===== src/rtl/stopwatch_pkg.sv =====
// Shared types and constants for the stopwatch run-control block.
package stopwatch_pkg;

  typedef enum logic [1:0] {
    IDLE    = 2'd0,
    RUNNING = 2'd1,
    PAUSED  = 2'd2,
    LAP     = 2'd3
  } sw_state_t;

  typedef struct packed {
    logic [5:0] min;
    logic [5:0] sec;
    logic [6:0] cs;
  } sw_time_t;

  localparam logic [6:0] CS_MAX    = 7'd99;
  localparam logic [5:0] SEC_MAX   = 6'd59;
  localparam sw_time_t   TIME_ZERO = '0;

endpackage


===== src/rtl/stopwatch_ctrl_tick_sync.sv =====
// Brings the divider's 1 kHz level into the clk_100MHz domain and turns each
// rising edge into a single-cycle tick. The tick is registered, so it is high
// on the 3rd clk_100MHz posedge after clk_1kHz rises.
module tick_sync (
  input  logic clk_100MHz,
  input  logic rst,
  input  logic clk_1kHz,
  output logic tick
);

  // [0] first sync flop, [1] second sync flop, [2] previous value of [1]
  logic [2:0] sync_q;

  // Two-flop synchronizer, edge-history flop and registered edge pulse.
  always_ff @(posedge clk_100MHz) begin
    if (rst) begin
      sync_q <= 3'b000;
      tick   <= 1'b0;
    end else begin
      sync_q <= {sync_q[1:0], clk_1kHz};
      tick   <= sync_q[1] & ~sync_q[2];
    end
  end

endmodule


===== src/rtl/stopwatch_ctrl.sv =====
// Stopwatch run control: IDLE/RUNNING/PAUSED/LAP sequencing, cascaded
// prescaler/cs/sec/min counters, lap freeze register and registered display.
module stopwatch_ctrl
  import stopwatch_pkg::*;
#(
  parameter int TICKS_PER_CS = 10,
  parameter int MAX_MIN      = 59
) (
  input  logic       clk_100MHz,
  input  logic       rst,
  input  logic       clk_1kHz,
  input  logic       btn_ss,
  input  logic       btn_lap,
  input  logic       btn_clr,
  output logic       div_en,
  output logic [5:0] disp_min,
  output logic [5:0] disp_sec,
  output logic [6:0] disp_cs,
  output logic       running,
  output logic       lap_active,
  output logic       overflow
);

  localparam int         PW        = (TICKS_PER_CS > 1) ? $clog2(TICKS_PER_CS) : 1;
  localparam logic [PW-1:0] PRE_LAST = PW'(TICKS_PER_CS - 1);
  localparam logic [5:0] MIN_LAST  = 6'(MAX_MIN);

  sw_state_t     state_q, state_d;
  sw_time_t      live_q, live_d, lap_q, disp_q;
  logic [PW-1:0] presc_q, presc_d;
  logic          tick, count_en, do_lap, do_clr, wrap, run_d;

  tick_sync u_tick_sync (
    .clk_100MHz (clk_100MHz),
    .rst        (rst),
    .clk_1kHz   (clk_1kHz),
    .tick       (tick)
  );

  // Next-state decode; one transition per cycle, clr > ss > lap.
  always_comb begin
    state_d = state_q;
    do_lap  = 1'b0;
    do_clr  = 1'b0;
    case (state_q)
      IDLE: begin
        if (btn_clr)     state_d = IDLE;
        else if (btn_ss) state_d = RUNNING;
      end
      RUNNING: begin
        if (btn_ss) state_d = PAUSED;
        else if (btn_lap) begin
          state_d = LAP;
          do_lap  = 1'b1;
        end
      end
      LAP: begin
        if (btn_ss)       state_d = PAUSED;
        else if (btn_lap) state_d = RUNNING;
      end
      PAUSED: begin
        if (btn_clr) begin
          state_d = IDLE;
          do_clr  = 1'b1;
        end else if (btn_ss) begin
          state_d = RUNNING;
        end
      end
      default: state_d = IDLE;
    endcase
  end

  // Counting uses the pre-transition state, so a tick coinciding with a stop still counts.
  assign count_en = tick && ((state_q == RUNNING) || (state_q == LAP));
  assign run_d    = (state_d == RUNNING) || (state_d == LAP);

  // Cascaded prescaler -> cs -> sec -> min with wrap detection.
  always_comb begin
    live_d  = live_q;
    presc_d = presc_q;
    wrap    = 1'b0;
    if (do_clr) begin
      live_d  = TIME_ZERO;
      presc_d = '0;
    end else if (count_en) begin
      if (presc_q == PRE_LAST) begin
        presc_d = '0;
        if (live_q.cs == CS_MAX) begin
          live_d.cs = 7'd0;
          if (live_q.sec == SEC_MAX) begin
            live_d.sec = 6'd0;
            if (live_q.min == MIN_LAST) begin
              live_d.min = 6'd0;
              wrap       = 1'b1;
            end else begin
              live_d.min = live_q.min + 6'd1;
            end
          end else begin
            live_d.sec = live_q.sec + 6'd1;
          end
        end else begin
          live_d.cs = live_q.cs + 7'd1;
        end
      end else begin
        presc_d = presc_q + PW'(1);
      end
    end
  end

  // State, counters, lap capture (pre-increment value) and registered outputs.
  always_ff @(posedge clk_100MHz) begin
    if (rst) begin
      state_q    <= IDLE;
      live_q     <= TIME_ZERO;
      lap_q      <= TIME_ZERO;
      disp_q     <= TIME_ZERO;
      presc_q    <= '0;
      overflow   <= 1'b0;
      div_en     <= 1'b0;
      running    <= 1'b0;
      lap_active <= 1'b0;
    end else begin
      state_q    <= state_d;
      live_q     <= live_d;
      presc_q    <= presc_d;
      if (do_lap) lap_q <= live_q;
      disp_q     <= (state_q == LAP) ? lap_q : live_q;
      overflow   <= wrap;
      div_en     <= run_d;
      running    <= run_d;
      lap_active <= (state_d == LAP);
    end
  end

  assign disp_min = disp_q.min;
  assign disp_sec = disp_q.sec;
  assign disp_cs  = disp_q.cs;

endmodule

===== config.mk =====
export PLATFORM = ihp-sg13g2
export DESIGN_NAME = stopwatch_ctrl
export DESIGN_NICKNAME = d
export VERILOG_FILES = /design/src/rtl/stopwatch_pkg.sv /design/src/rtl/stopwatch_ctrl_tick_sync.sv /design/src/rtl/stopwatch_ctrl.sv
export SDC_FILE = /design/constraint.sdc
export NUM_CORES = 1
export LEC_CHECK = 0
export BUFFER_PORTS_ARGS = -buffer_cell sg13g2_buf_1
export CAP_MARGIN = 30
export CORE_MARGIN = 20
export CORE_UTILIZATION = 45
export DETAILED_ROUTE_END_ITERATION = 12
export GPL_TIMING_DRIVEN = 0
export PLACE_DENSITY = 0.77
export SLEW_MARGIN = 15
export SYNTH_ARGS = -nofsm -noshare
export SYNTH_HDL_FRONTEND = slang
export SYNTH_SLANG_ARGS = --single-unit
export TNS_END_PERCENT = 10

===== constraint.sdc =====
create_clock -name clk_100MHz -period 1.5 [get_ports clk_100MHz]
set_input_delay 0 -clock clk_100MHz [delete_from_list [all_inputs] [get_ports clk_100MHz]]
set_output_delay 0 -clock clk_100MHz [all_outputs]
set_load 0.005 [all_outputs]

Word level (Yosys, flattened, before mapping)
Cells that the tools add are included.

Register bits: 70. Bits of input ports: 6. Output and inout bits: 23. Logic and storage cells: 63.

Add/sub/neg operators: 4. Equality and inequality tests: 9. Mux-type cells: 18. Bitwise gates (word level): 6. Reductions and logical operators: 10.

Operators with widths (number): 19-bit 2-to-1 mux (1); 6-bit by 1-bit adder with 6-bit output, second input constant (2); 6-bit equality test, second input constant (2); 2-bit 2-to-1 mux (6); 6-bit 2-to-1 mux (2); 7-bit by 1-bit adder with 7-bit output, second input constant (1); 7-bit equality test, second input constant (1); 7-bit 2-to-1 mux (1); 2-bit equality test, second input constant (3); 1-bit 2-to-1 mux (6); 2-bit one-hot mux with 3 select lines (1); 6-bit OR reduction (1); 1-bit inverter (5); 4-bit by 1-bit adder with 4-bit output, second input constant (1); 2-bit by 1-bit equality test with 1-bit output, second input constant (2); 4-bit equality test, second input constant (1); 4-bit 2-to-1 mux (1); 4-bit AND reduction (1); 2-bit OR reduction (2); 3-bit AND reduction (1); 2-bit zero test (1); 1-bit logical OR (2); 2-bit AND reduction (1); 1-bit AND (1); 1-bit logical AND (1).

Longest topological paths before layout
Depth after elaboration: 5. Gate-level depth with buffers: 7. Depth with buffers taken out: 4.

Cells and area by module
From an unflattened synthesis, not the netlist that was laid out.

Cells, all modules: 362. Area, all modules: 6007.5 µm².

By module, submodules not included: stopwatch_ctrl (instances 1, cells each 353, area an instance 5764.3 µm², sequential area each 3184.3 µm²); tick_sync (instances 1, cells each 9, area an instance 243.1 µm², sequential area each 196.0 µm²).

Least setup slack after synthesis
OpenSTA, ideal clock, no wires.

Path type: register -> register. Start point: register running (netlist name). End point: register live_q[10] in the netlist's numbering. Setup time: 138 ps. Arrival: 1044 ps. Required time: 1362 ps. Path slack: 317 ps. Stages on the path, launching flop included: 6. Path buffers: 1. Clock period less this slack: 1183 ps. Cells stage by stage: dfrbpq_1 -> buf_8 -> nand3_1 -> nor4_2 -> nand4_1 -> a221oi_1.

RTL lines: end signal, assigned (line stopwatch_ctrl.sv:124) `live_q <= live_d;`; end, declared (line stopwatch_ctrl.sv:29) `sw_time_t live_q, live_d, lap_q, disp_q;`.

==> impl_metrics.csv <==
group,metric,value,unit
outcome,status,"finished with violations",
outcome,violations,"max-fanout violations",
clock_network,cts.sinks,69,
logic_synthesis,ys_seq_elements,69,
layout,layout-drive-gt1-share,0.0752,
critical_path,timing.rr.start,"running",
logic_synthesis,synth_common_cells,"90 x nand2_1, 69 x dfrbpq_1, 47 x a21oi_1, 24 x buf_1, 15 x o21ai_1",
logic_synthesis,synth_ff_type,"dfrbpq_1",
layout,stdcell_count,532,
run,maxCapViolCount,0,
logic_synthesis,ys_warn_count,1,
floorplan,die_y,157,um
timing,period_share,0.923,
timing,finalSetupViolCount,0,
placement,dp_hpwl,8610,um
logic_synthesis,synth_top_cell_by_area,"dfrbpq_1",
logic_synthesis,ys_types,28,
timing,fin_crit,1.39,ns
timing,clock.fmax,722,MHz
pwr,power_density,516,nW/um^2
critical_path,critical_path.cell_chain,"buf_8 -> buf_2 -> nand3b_1 -> buf_4 -> buf_2 -> and2_1 -> buf_1 -> buf_4 -> nand4_1 -> nand2b_1",
timing,drv_fanout,1,
global_routing,grt_max_degree,17,
worst_hold_path,whs_endpoint,"u_tick_sync.sync_q[0]",
critical_path,criticalPathCategory,"flip-flop to flip-flop",
timing,hold_viol,0,
floorplan,core,13200,sq um
clock_network,cts_tree,"done",
global_routing,grt_pass1_wl,18600,um
critical_path,cpMaxStageDelayCell,"dfrbpq_2",
timing,slew_headroom,0.897,
route,wl_per_cell,21.9,um
layout,fillers,709,
timing,slew_violations,0,
layout,final_nets,529,
route,drt-initial-drc-count,296,
critical_path,max_stage_delay,0.20,ns
layout,multi_input_area,2490,sq um
logic_synthesis,syn_area,6110,sq um
floorplan,row_count,30,
logic_synthesis,synth_top_area_share,0.553,
clock_network,clk_path_buf_depth,2,
logic_synthesis,ys_top_cells_by_area,"dfrbpq_1 55%, nand2_1 11%, a21oi_1 7.0%",
critical_path,crit_arrival,1.60,ns
worst_hold_path,min-delay-start,"clk_1kHz",
timing,max_slew.worst_pin.slew,0.259,ns
critical_path,r2r_setup_slack,0.11,ns
logic_synthesis,synth.most_common_cell,"nand2_1",
layout,finalInstanceArea,7650,sq um
placement,portBuffers,27,
critical_path,crit_fanout,8,
worst_hold_path,hold_path_class,"primary input to flip-flop",
floorplan,die_w,157,um
route,first_pass_iters,4,
floorplan,taps,0,
floorplan,num_io_pins,29,
pwr,peakVddDrop,6010,uV
clock_network,cts_root_buf,"buf_4",
global_routing,grt_pass1_vias,2924,
placement,dpl.cell_count,494,
clock_network,clock_latency,0.33,ns
global_routing,antenna_found_initial,0,
route,drt-total-wl,11700,um
logic_synthesis,synthCells,375,
floorplan,die_area,24500,sq um
clock_network,htreeDepth,4,
route,post-route-drc-count,0,
global_routing,grt.overflow.total,0,
route,dr_wl_metal4,1110,um
critical_path,critPathLaunchType,"flip-flop",
logic_synthesis,ys_seq_area_frac,0.553,
worst_hold_path,hold_depth,3,
clock_network,cts_buffers,17,
route,num_vias,3028,
critical_path,required,1.71,ns
critical_path,r2r_cells,10,
route,via_per_inst,5.69,
layout,regArea,3380,sq um
clock_network,path_clk_slew,0.03,ns
pwr,power.leakage,380,nW
global_routing,grtUsageTotal,0.0681,
placement,dpl-instance-area,6980,sq um
floorplan,initial_utilization,0.464,
critical_path,end_kind,"flip-flop",
route,metal3_length,4560,um
layout,num_antenna_cells,0,
timing,skew,0.00350,ns
route,drtAntennaViolNets,0,
critical_path,reg2reg_to,"live_q[6]",
route,wl_metal2,5980,um
logic_synthesis,syn_area_per_cell,16.3,sq um
placement,gp_congestion,0.453,
layout,syn_to_final_growth,25.2,%
[report_power, final]
part	total [mW]	switching (mW)	internal [mW]
combinational	0.104	0.0671	0.0369
clock	1.34	0.519	0.825
sequential	2.50	0.00289	2.50
total	3.95	0.589	3.36
[cell usage in the layout (no fill, tap or decap), types with 13 or more instances in the layout]
| master | count |
|---|---|
| nand3_1 | 13 |
| dfrbpq_1 | 68 |
| buf_8 | 17 |
| nand2_1 | 89 |
| nor2_1 | 14 |
| buf_1 | 64 |
| inv_1 | 23 |
| o21ai_1 | 15 |
| tiehi | 69 |
| a21oi_1 | 47 |
[registers in the layout (all words and copies together) (netlist names)]
| register | cells |
|---|---|
| u_tick_sync.sync_q | 3 |
| overflow | 1 |
| state_q | 1 |
| running | 1 |
| disp_sec | 6 |
| live_q | 19 |
| lap_q | 19 |
| disp_cs | 7 |
| lap_active | 1 |
| presc_q | 4 |
| disp_min | 6 |
| u_tick_sync.tick | 1 |
[timing repair]
item | CTS | global route
endpoints found under the hold margin | 6 | 0
pin swaps | 1 | 0
setup buffers | 2 | 1
resized for setup | 6 | 17
endpoints found under the setup margin | 25 | 29
hold buffers | 7 | 0
[per-stage QoR]
stage               hold slack [ns]  setup TNS [ns]  utilization  power [mW]  worst slack, ns
CTS                           0.162        -0.00451        0.575        3.97         -0.00451
finish                        0.179               0        0.581        3.95            0.115
detailed placement            0.150           -3.20        0.530        2.61           -0.255
global placement              0.150               0        0.516        2.60           0.0951
global route                  0.167        -0.00485        0.581        4.06         -0.00485
floorplan                    0.0901               0            -        2.58            0.317
[how the worst max path moves through the flow]
stage	start	to	slack [ns]	cells past startpoint
floorplan	running	live_q[10]	0.32	5
global placement	running	presc_q[2]	0.1	6
detailed placement	running	live_q[0]	-0.26	9
CTS	running	lap_q[14]	-0.005	10
global route	running	live_q[6]	-0.005	10
finish	running	live_q[6]	0.11	10
[cell families (layout without fill, tap and decap cells)]
logic type / after synthesis / count (layout) / synth area share
buffers and inverters: 38 / 127 / 0.0445
AO/OA/AOI/OAI: 65 / 65 / 0.0991
other: 1 / 69 / 0.00119
XOR/XNOR: 5 / 5 / 0.0119
AND/OR/NAND/NOR: 191 / 191 / 0.272
flip-flops: 69 / 69 / 0.553
multiplexers: 6 / 6 / 0.0178
[layer usage]
layer	track usage	share of wire
Metal2	0.184	0.51
Metal4	0.00760	0.096
Metal5	0	0
Metal3	0.0931	0.39
[critical path: cells and delay by family, from the launching register on]
kind	cells	cell delay, ns
buffers and inverters	6	0.68
flip-flops	1	0.20
AND/OR/NAND/NOR	4	0.40
[area by class of cell]
class,instances,share of cell area
Tie cell,69,0.0654
Inverter,12,0.00854
Clock inverter,11,0.00783
Buffer,26,0.0270
Clock buffer,17,0.0512
Timing Repair Buffer,61,0.0730
Multi-Input combinational cell,267,0.325
Sequential cell,69,0.442
No activity file was read; power rests on OpenSTA's default activity.
